### config.mk
export PLATFORM = asap7
export DESIGN_NAME = eth_header_parser_flat
export DESIGN_NICKNAME = d
export VERILOG_FILES = /design/src/rtl/eth_header_parser_if.sv /design/src/rtl/eth_header_parser.sv /design/src/flat_wrapper.sv
export SDC_FILE = /design/constraint.sdc
export NUM_CORES = 1
export LEC_CHECK = 0
export BUFFER_PORTS_ARGS = -buffer_cell BUFx4_ASAP7_75t_R
export CORE_AREA = 1 1 14.8 15
export CORNER = WC
export DETAILED_ROUTE_END_ITERATION = 10
export DIE_AREA = 0 0 15.8 16
export PLACE_DENSITY = 0.82
export SLEW_MARGIN = 10
export SYNTH_ARGS = -nofsm -noshare
export SYNTH_HDL_FRONTEND = slang
export SYNTH_SLANG_ARGS = --single-unit
### constraint.sdc
# times in ps, capacitances in fF
create_clock -name clk -period 580 [get_ports clk]
set_clock_uncertainty 15 [all_clocks]
set_input_delay 58 -clock clk [delete_from_list [all_inputs] [get_ports clk]]
set_output_delay 58 -clock clk [all_outputs]
set_load 0.5 [all_outputs]
### src/rtl/eth_header_parser_if.sv
// RX byte-stream bundle feeding the Ethernet header parser.
// The first byte on the wire travels in the MSB lane of rx_data.
interface eth_header_parser_if #(
  parameter int IN_BYTES = 1
);
  logic [8*IN_BYTES-1:0] rx_data;
  logic                  rx_valid;
  logic                  rx_sof;
  logic                  rx_abort;

  modport master (output rx_data, rx_valid, rx_sof, rx_abort);
  modport slave  (input  rx_data, rx_valid, rx_sof, rx_abort);
endinterface

### src/rtl/eth_header_parser.sv
// Ethernet header capture: places each RX byte into its fixed field slot by
// byte index, with optional absorption of one 802.1Q VLAN tag.
//
// state | meaning
// IDLE  | waiting for a start-of-frame beat
// HDR   | capturing header bytes 0-13
// VLAN  | capturing tag bytes 14-17 (TCI and inner EtherType)
// DONE  | header complete, fields held, following beats are payload
module eth_header_parser #(
  parameter int          IN_BYTES = 1,
  parameter bit          VLAN_EN  = 1'b1,
  parameter logic [15:0] TPID     = 16'h8100
) (
  input  logic                clk,
  input  logic                rst_n,
  eth_header_parser_if.slave  rx,
  output logic [47:0]         dst_mac,
  output logic [47:0]         src_mac,
  output logic [15:0]         eth_type,
  output logic [15:0]         vlan_tci,
  output logic                vlan_present,
  output logic [4:0]          hdr_len,
  output logic                hdr_valid,
  output logic                hdr_done,
  output logic                hdr_err,
  output logic                payload_valid
);

  generate
    if (IN_BYTES != 1 && IN_BYTES != 2) begin : g_bad_in_bytes
      $error("eth_header_parser: IN_BYTES must be 1 or 2");
    end
  endgenerate

  typedef enum logic [1:0] {IDLE, HDR, VLAN, DONE} state_t;

  state_t      state_q, state_d;
  logic [4:0]  cnt_q, cnt_d;
  logic [4:0]  base_cnt, idx;
  logic [7:0]  lane;
  logic [47:0] dst_d, src_d;
  logic [15:0] type_d, tci_d;
  logic        vlan_d;
  logic [4:0]  len_d;
  logic        done_d, err_d;
  logic        in_hdr, new_frame, capture;

  assign hdr_valid     = (state_q == DONE);
  assign payload_valid = (state_q == DONE) & rx.rx_valid & ~rx.rx_sof;

  always_comb begin
    state_d   = state_q;
    cnt_d     = cnt_q;
    dst_d     = dst_mac;
    src_d     = src_mac;
    type_d    = eth_type;
    tci_d     = vlan_tci;
    vlan_d    = vlan_present;
    len_d     = hdr_len;
    done_d    = 1'b0;
    err_d     = 1'b0;
    base_cnt  = cnt_q;
    idx       = '0;
    lane      = '0;
    capture   = 1'b0;
    in_hdr    = (state_q == HDR) || (state_q == VLAN);
    new_frame = rx.rx_valid & rx.rx_sof;

    if (rx.rx_abort) begin
      state_d = IDLE;
      cnt_d   = '0;
      err_d   = in_hdr;
    end else begin
      // A start-of-frame beat restarts from a clean slate in every state.
      if (new_frame) begin
        capture  = 1'b1;
        base_cnt = '0;
        dst_d    = '0;
        src_d    = '0;
        type_d   = '0;
        tci_d    = '0;
        vlan_d   = 1'b0;
        len_d    = '0;
        err_d    = in_hdr;
        state_d  = HDR;
      end else if (rx.rx_valid && in_hdr) begin
        capture = 1'b1;
      end

      if (capture) begin
        for (int i = 0; i < IN_BYTES; i++) begin
          lane = rx.rx_data[8*(IN_BYTES-i)-1 -: 8];
          idx  = base_cnt + 5'(i);
          for (int k = 0; k < 6; k++)
            if (idx == 5'(k)) dst_d[8*(5-k) +: 8] = lane;
          for (int k = 6; k < 12; k++)
            if (idx == 5'(k)) src_d[8*(11-k) +: 8] = lane;
          for (int k = 12; k < 14; k++)
            if (idx == 5'(k)) type_d[8*(13-k) +: 8] = lane;
          for (int k = 14; k < 16; k++)
            if (idx == 5'(k)) tci_d[8*(15-k) +: 8] = lane;
          // inner EtherType replaces the TPID held in the same register
          for (int k = 16; k < 18; k++)
            if (idx == 5'(k)) type_d[8*(17-k) +: 8] = lane;
        end
        cnt_d = base_cnt + 5'(IN_BYTES);

        if (!new_frame) begin
          if (state_q == HDR && cnt_d == 5'd14) begin
            if (VLAN_EN && type_d == TPID) begin
              state_d = VLAN;
              vlan_d  = 1'b1;
            end else begin
              state_d = DONE;
              len_d   = 5'd14;
              done_d  = 1'b1;
            end
          end else if (state_q == VLAN && cnt_d == 5'd18) begin
            state_d = DONE;
            len_d   = 5'd18;
            done_d  = 1'b1;
          end
        end
      end
    end
  end

  always_ff @(posedge clk or negedge rst_n) begin
    if (!rst_n) begin
      state_q      <= IDLE;
      cnt_q        <= '0;
      dst_mac      <= '0;
      src_mac      <= '0;
      eth_type     <= '0;
      vlan_tci     <= '0;
      vlan_present <= 1'b0;
      hdr_len      <= '0;
      hdr_done     <= 1'b0;
      hdr_err      <= 1'b0;
    end else begin
      state_q      <= state_d;
      cnt_q        <= cnt_d;
      dst_mac      <= dst_d;
      src_mac      <= src_d;
      eth_type     <= type_d;
      vlan_tci     <= tci_d;
      vlan_present <= vlan_d;
      hdr_len      <= len_d;
      hdr_done     <= done_d;
      hdr_err      <= err_d;
    end
  end

endmodule

### src/flat_wrapper.sv
// flat-port wrapper written by rule: the top's interface ports become plain ports
module eth_header_parser_flat 
#(
  parameter int          IN_BYTES = 1,
  parameter bit          VLAN_EN  = 1'b1,
  parameter logic [15:0] TPID     = 16'h8100
)
  (clk, rst_n, dst_mac, src_mac, eth_type, vlan_tci, vlan_present, hdr_len, hdr_valid, hdr_done, hdr_err, payload_valid, rx_rx_data, rx_rx_valid, rx_rx_sof, rx_rx_abort);
  eth_header_parser_if #(.IN_BYTES(IN_BYTES)) rx_i ();
  input  logic clk;
  input  logic rst_n;
  output logic [47:0] dst_mac;
  output logic [47:0] src_mac;
  output logic [15:0] eth_type;
  output logic [15:0] vlan_tci;
  output logic vlan_present;
  output logic [4:0] hdr_len;
  output logic hdr_valid;
  output logic hdr_done;
  output logic hdr_err;
  output logic payload_valid;
  input wire logic [$bits(rx_i.rx_data)-1:0] rx_rx_data;
  input wire logic [$bits(rx_i.rx_valid)-1:0] rx_rx_valid;
  input wire logic [$bits(rx_i.rx_sof)-1:0] rx_rx_sof;
  input wire logic [$bits(rx_i.rx_abort)-1:0] rx_rx_abort;
  assign rx_i.rx_data = rx_rx_data;
  assign rx_i.rx_valid = rx_rx_valid;
  assign rx_i.rx_sof = rx_rx_sof;
  assign rx_i.rx_abort = rx_rx_abort;
  eth_header_parser #(.IN_BYTES(IN_BYTES), .VLAN_EN(VLAN_EN), .TPID(TPID)) u_core (.clk(clk), .rst_n(rst_n), .rx(rx_i), .dst_mac(dst_mac), .src_mac(src_mac), .eth_type(eth_type), .vlan_tci(vlan_tci), .vlan_present(vlan_present), .hdr_len(hdr_len), .hdr_valid(hdr_valid), .hdr_done(hdr_done), .hdr_err(hdr_err), .payload_valid(payload_valid));
endmodule
==> impl_results.md, run 1 <==
* Status: completed
* Most frequent cells in the layout: BUFx4, INVx1, DFFASRHQNx1, TIEHIx1, OA21x2
* Final setup viols at 0
* PwrDens at 3600 nW/um2
* NetSw at 132 uW
* Final cell count without fillers at 1069
* Post-place setup slack at 77.8 ps
* Adder-Cell Fraction of Synth Area at 0%
* Post-Layout Inst Area at 127 um2
* GP Congestion at 0.592
* Static leakage at 1.69 uW
* RSZ-0062 raised after global routing: false
* Core box area at 190 um2
* Vias at 7353
* Internal cell power at 323 uW
* H-tree depth at 4
* Placed Area at 121 um2
* Compound-Gate Fraction of Synth Area at 24.0%
* Max_slew headroom at 27.8%
* Ys async rst share at 100%
* Number of global-route vias before repair at 6606
* VDD IR-drop max at 1.86 mV
* Sequential share of the synthesized area at 52.5%
* Clock latency on the worst-skew pair at 122 ps
* Hold wc startpoint: rx_rx_sof
* Antenna cells at 0
* Top_reg_cell synth: DFFASRHQNx1
* Synthesis-to-finish area growth at 23.0%
* CP Max Fanout at 27
* Grt ovf at 0
* Ys Warns at 1
* CTS Hold Bufs at 14
* CTS buffer count at 17
* Postcts setup bufs at 0
* Clock buffer depth at 2
* Vias per cell at 6.88
* Port Buffers at 150
* Detailed-route DRC error count at 0
* Critical Path Start: u_core.state_q[0]
* Die Height at 16 um
* TritonCTS clock tree: done
* Commonest non-fill, non-tap cell in the layout: BUFx4
* GR Util All Layers at 10.8%
* R2r startpoint: u_core.state_q[0]
* Clk root buf: BUFx4
* Layout cell share with drive strength beyond 1 at 31.5%
* XOR/XNOR Fraction of Synth Area at 0.325%
* Clock power frac at 45.3%
* Global-route wire length before repair at 3.50 mm
* Seq cells post-synth at 143
* Element type at the critical path start: register
* Hold Fails Final Rpt at 0
* DIE AREA at 253 um2
* M2 Wirelength at 749 um
* DRT antenna net count at 0
* Worst setup EP type: register
* Fin nets at 970
* Main combinational cell family by area after synthesis: compound AO/OA/AOI/OAI gates
* Final TNS setup at 0 ps
* Hold Crit Class: primary input to register
* Routed wire per std cell at 2.09 um
* Slew @ Worst Pin at 231 ps
* HPWL after DPL at 1.51 mm
* DR pass1 iterations at 4
* M4 wire len at 320 um
* DR WL M3 at 1.09 mm
* Clock sink count at 143
* Max-Cap Viols at 0
* Top-area cell type share of the netlist area at 52.5%
* Worst reg-to-reg setup slack at 64 ps
* Period minus WS final at 516 ps
* Std-Cell Rows at 51
* Simple-gate share of the synthesized area at 9.53%
* Initial Util at 54.4%
* Largest cells by area after synthesis: DFFASRHQNx1, OA21x2, OAI21x1
* Slew Limit Fails at 0
* Util after Layout at 67.0%
* Synth unique cells at 36
* Die Wd at 15.8 um
* Routed Wire Length at 2.23 mm
* Switching Share at 29.0%
* Worst Path Required at 674 ps
* Yosys top cell by area: DFFASRHQNx1
* Largest net degree at the start of global routing at 90
* Fmax at 1.94 GHz
* Part of the power in combinational logic at 18.0%
* Post-Syn Instances at 699
* Final WS setup at 63.6 ps
* Critical path class: register to register
* DRT iter0 DRCs at 280
* I/O pin total at 151
* Reg clk slew, reported paths at 21 ps
* Post-Syn Area at 103 um2
* Period Utilization, post-route at 89.0%
* Critical Path AT at 610 ps
* Sequential power share at 36.7%
* Cell total after placement at 1025
* Post-Syn Area per Cell at 0.148 um2
sequential cells by signal, indices dropped and copies added (netlist names):
signal               flops
u_core.cnt_q             5
u_core.dst_mac          48
u_core.eth_type         16
u_core.hdr_done          1
u_core.hdr_err           1
u_core.hdr_len           5
u_core.src_mac          48
u_core.state_q           2
u_core.vlan_present      1
u_core.vlan_tci         16
through the flow:
step / total power [uW] / hold WS (ps)
after global placement: 250 / 70.9
after CTS: 458 / 0.773
final: 457 / 13.3
after floorplan: 217 / 14.8
after global routing: 471 / 9.12
after detailed placement: 251 / 71.8
critical path, stage by stage, from the launching register on:
cell	delay, ps
DFFASRHQNx1	117
XOR2x1	64
OA211x2	69
BUFx2	75
OA211x2	82
OR2x2	36
AO32x1	44
cells by family (layout without fill, tap and decap cells):
kind of cell    count (synthesis)  count (layout)
compound gates                227             227
buf+inv                       225             351
flops                         143             143
simple gates                  101             101
xor+xnor                        2               2
other cells                     1             143
layout make-up:
type / count / area (um2)
inverter: 148 / 6.47
fill: 935 / 62.7
tie: 143 / 6.25
tap: 102 / 2.97
timing repair buffer: 174 / 17.4
sequential: 143 / 54.2
clock inverter: 4 / 0.321
multi-input combinational: 330 / 34.9
clock buffer: 25 / 4.45
Yosys cell counts, types with 2 or more instances:
master and count:
AO211x2 2, BUFx6f 9, AND2x2 9, OR2x2 2, AND2x4 2, AND4x1 6, OAI21x1 58, AND4x2 2
DFFASRHQNx1 143, OR3x1 5, INVx1 148, NOR2x1 38, BUFx12f 5, AND3x1 14, BUFx2 44, AO21x1 42
NAND2x2 7, OR4x1 5, AOI21x1 4, AO22x1 9, OA211x2 6, AO32x1 35, NAND2x1 8, OA21x2 67
BUFx3 18
power by group through the flow:
stage | Sequential (uW) | Clock, uW | Combinational (uW)
finish | 168 | 207 | 82.3
global route | 168 | 216 | 86.7
CTS | 167 | 209 | 82.2
detailed placement | 170 | 0 | 80.3
global placement | 170 | 0 | 79.5
floorplan | 169 | 0 | 47.9
routing by layer:
metal | global-route usage [%] | vias to the layer above | part of all wire, %
M7 | 0 | - | 0
M6 | 0 | 0 | 0
M5 | 2.59 | 0 | 3.0
M4 | 3.83 | 97 | 14
M3 | 21.1 | 636 | 49
M2 | 26.0 | 4002 | 34
M1 | - | 2618 | -
worst paths after layout:
check | to | depth (start not counted)
setup / recovery | u_core.cnt_q[4] | 6
min in group asynchronous | u_core.dst_mac[26] | 5
setup reg to reg | u_core.cnt_q[4] | 6
hold / removal | u_core.cnt_q[4] | 3
max in group asynchronous | u_core.cnt_q[2] | 5
hold reg to reg | u_core.hdr_len[0] | 1
(Power assumes the default switching activity.)
==> inputs of run 2 (changes only) <==
ABC_AREA = 1   (was unset)
BUFFER_PORTS_ARGS = unset   (was -buffer_cell BUFx4_ASAP7_75t_R)
CORE_AREA = 1 1 15.6 15.8   (was 1 1 14.8 15)
DIE_AREA = 0 0 16.6 16.8   (was 0 0 15.8 16)
DONT_BUFFER_PORTS = 1   (was unset)
PLACE_DENSITY = 0.74   (was 0.82)
==> impl_results.md, run 2 <==
* Post-Syn Instances at 864 (was 699)
* Worst Path Required at 655 ps (was 674 ps)
* Critical path class: register to register (unchanged)
* Vias at 7807 (was 7353)
* Die Wd at 16.6 um (was 15.8 um)
* Reg clk slew, reported paths at 25 ps (was 21 ps)
* Post-place setup slack at 22.4 ps (was 77.8 ps)
* Final cell count without fillers at 1080 (was 1069)
* M2 Wirelength at 835 um (was 749 um)
* Clock buffer depth at 2 (unchanged)
* Element type at the critical path start: register (unchanged)
* Synth unique cells at 27 (was 36)
* Routed Wire Length at 2.57 mm (was 2.23 mm)
* Ys Warns at 1 (unchanged)
* Initial Util at 53.9% (was 54.4%)
* Top Metal Used: M6 (was M5)
* Post-Syn Area per Cell at 0.132 um2 (was 0.148 um2)
* Largest cells by area after synthesis: DFFASRHQNx1, AO32x1, BUFx2 (was DFFASRHQNx1, OA21x2, OAI21x1)
* Port Buffers at 0 (was 150)
* Sequential share of the synthesized area at 47.4% (was 52.5%)
* Clock latency on the worst-skew pair at 125 ps (was 122 ps)
* Most frequent cells in the layout: INVx1, DFFASRHQNx1, TIEHIx1, AO32x1, BUFx2 (was BUFx4, INVx1, DFFASRHQNx1, TIEHIx1, OA21x2)
* H-tree depth at 4 (unchanged)
* Core box area at 212 um2 (was 190 um2)
* GR Util All Layers at 11.0% (was 10.8%)
* Antenna cells at 0 (unchanged)
* Ys async rst share at 100% (unchanged)
* Clock sink count at 143 (unchanged)
* Hold Fails Final Rpt at 0 (unchanged)
* HPWL after DPL at 1.70 mm (was 1.51 mm)
* DRT iter0 DRCs at 258 (was 280)
* CP Max Fanout at 7 (was 27)
* Most numerous cell in the Yosys netlist: INVx1 (unchanged)
* M4 wire len at 341 um (was 320 um)
* Hold Crit Class: primary input to register (unchanged)
* Routed wire per std cell at 2.38 um (was 2.09 um)
* Number of global-route vias before repair at 6967 (was 6606)
* TritonCTS clock tree: done (unchanged)
* Max_slew headroom at 21.7% (was 27.8%)
* Vias per cell at 7.23 (was 6.88)
* Worst setup EP type: register (unchanged)
* Grt ovf at 0 (unchanged)
* DR pass1 iterations at 4 (unchanged)
* Commonest non-fill, non-tap cell in the layout: INVx1 (was BUFx4)
* DR WL M3 at 1.30 mm (was 1.09 mm)
* GP Congestion at 0.579 (was 0.592)
* I/O pin total at 151 (unchanged)
* Detailed-route DRC error count at 0 (unchanged)
* Period Utilization, post-route at 96.5% (was 89.0%)
* Cell total after placement at 997 (was 1025)
* Static leakage at 1.20 uW (was 1.69 uW)
* CP max-delay cell: DFFASRHQNx1 (unchanged)
* VDD IR-drop max at 1.69 mV (was 1.86 mV)
* CTS buffer count at 17 (unchanged)
* Power Total at 461 uW (was 457 uW)
* Std-Cell Rows at 54 (was 51)
* Period minus WS final at 560 ps (was 516 ps)
* Largest registers: u_core.dst_mac x48, u_core.src_mac x48 (unchanged)
* Die Height at 16.8 um (was 16 um)
* Layout cell share with drive strength beyond 1 at 16.6% (was 31.5%)
* Placed Area at 115 um2 (was 121 um2)
* Max-Cap Viols at 0 (unchanged)
* Largest net degree at the start of global routing at 107 (was 90)
* DIE AREA at 279 um2 (was 253 um2)
* Top_reg_cell synth: DFFASRHQNx1 (unchanged)
* DRT antenna net count at 0 (unchanged)
* Clk root buf: BUFx4 (unchanged)
* Worst path most repeated cell: NOR2x1 (was OA211x2)
* Slew Limit Fails at 0 (unchanged)
* Seq cells post-synth at 143 (unchanged)
* CP Buf/Inv Count at 3 (was 1)
* Final WS setup at 20.5 ps (was 63.6 ps)
* Post-Layout Inst Area at 126 um2 (was 127 um2)
* Fmax at 1.79 GHz (was 1.94 GHz)
* Post-Syn Area at 114 um2 (was 103 um2)
* Layout filler cell count at 1118 (was 935)
* Yosys top cell by area: DFFASRHQNx1 (unchanged)
* Top-area cell type share of the netlist area at 47.4% (was 52.5%)
* Global-route wire length before repair at 3.87 mm (was 3.50 mm)
* Slew @ Worst Pin at 250 ps (was 231 ps)
* Worst path max stage delay at 116 ps (was 117 ps)
* Critical Path AT at 634 ps (was 610 ps)
* Fin nets at 972 (was 970)
* Crit-path cells: AOI21x1 -> NAND2x2 -> OAI21x1 -> BUFx3 -> BUFx6f -> AND2x2 -> AOI21x1 -> NAND2x1 -> NOR2x1 -> NAND2x1 -> NOR2x1 -> NOR2x1 -> INVx2 -> OAI21x1 (was XOR2x1 -> OA211x2 -> BUFx2 -> OA211x2 -> OR2x2 -> AO32x1)
* Final setup viols at 0 (unchanged)
* CP top delay family: simple AND/OR/NAND/NOR gates (was compound AO/OA/AOI/OAI gates)
* Synth cell count leaders: INVx1, DFFASRHQNx1, BUFx2, AO32x1, NOR2x1 (was INVx1, DFFASRHQNx1, OA21x2, OAI21x1, BUFx2)
* Status: completed (unchanged)
* PwrDens at 3660 nW/um2 (was 3600 nW/um2)
* Synthesis-to-finish area growth at 10.4% (was 23.0%)
* Util after Layout at 59.6% (was 67.0%)
[run 2: cell types whose count changed after synthesis, moves of 24 or more]
cell,delta
BUFx2,+79
OA21x2,-66
AO32x1,+56
INVx1,+51
OAI21x1,-51
NAND2x1,+40
AOI21x1,+37
AND2x2,+27
NAND3x1,+24
[run 2: worst reg2reg max path, stage by stage, from the launching register on]
cell	delay (ps)
DFFASRHQNx1	116
AOI21x1	45
NAND2x2	24
OAI21x1	20
BUFx3	40
BUFx6f	40
AND2x2	42
AOI21x1	17
NAND2x1	27
NOR2x1	20
NAND2x1	20
NOR2x1	25
NOR2x1	30
INVx2	24
OAI21x1	20
[run 2: layer usage]
layer	track usage, %	vias up
M1	-	2757
M7	0	-
M3	22.4	628
M5	2.64	2
M6	0	0
M2	24.3	4298
M4	4.66	122
[run 2: logic make-up (layout without fill, tap and decap cells)]
group / count (synthesis) / in the layout / share of synthesized area (%)
AO/OA/AOI/OAI: 203 / 203 / 20.1
XOR/XNOR: 2 / 2 / 0.281
buffers and inverters: 339 / 305 / 17.0
flip-flops: 143 / 143 / 47.4
other: 1 / 143 / 0.0383
AND/OR/NAND/NOR: 176 / 176 / 15.1
[run 2: worst paths after layout]
check / start / cells past startpoint / end / slack [ps]
worst min register to register: u_core.vlan_present / 1 / u_core.vlan_present / 77
max in group asynchronous: rst_n / 6 / u_core.vlan_tci[8] / 346
worst max-delay path: u_core.cnt_q[2] / 14 / u_core.hdr_len[2] / 20
worst max register to register: u_core.cnt_q[2] / 14 / u_core.hdr_len[2] / 20
worst min-delay path: rx_rx_abort / 2 / u_core.hdr_err / 7
min in group asynchronous: rst_n / 5 / u_core.dst_mac[7] / 14
[run 2: report_power, final]
| group | internal, uW | switching [uW] |
|---|---|---|
| sequential | 149 | 5.54 |
| combinational | 31.4 | 61.6 |
| clock | 112 | 99.5 |
[run 2: layout make-up]
class                           instances  area, um2  area share [%]
Timing Repair Buffer                   68       6.25            4.96
Tap cell                              108       3.15            2.50
Clock inverter                         12       1.85            1.47
Inverter                              205       9.11            7.22
Sequential cell                       143       54.2            43.0
Tie cell                              143       6.25            4.96
Clock buffer                           20       3.69            2.92
Multi-Input combinational cell        381       41.6            33.0
[run 2: stage by stage]
step                hold WS [ps]  setup TNS [ps]
floorplan                   14.8               0
global placement            19.2               0
detailed placement          19.4               0
CTS                        0.923               0
global route                2.76           -8.98
finish                      7.10               0
[run 2: repair_timing]
| action | 4_1_cts | 5_1_grt |
|---|---|---|
| endpoints found under the setup margin | 0 | 13 |
| setup buffers | 0 | 10 |
| hold endpoints to repair | 279 | 49 |
| hold buffers | 34 | 2 |
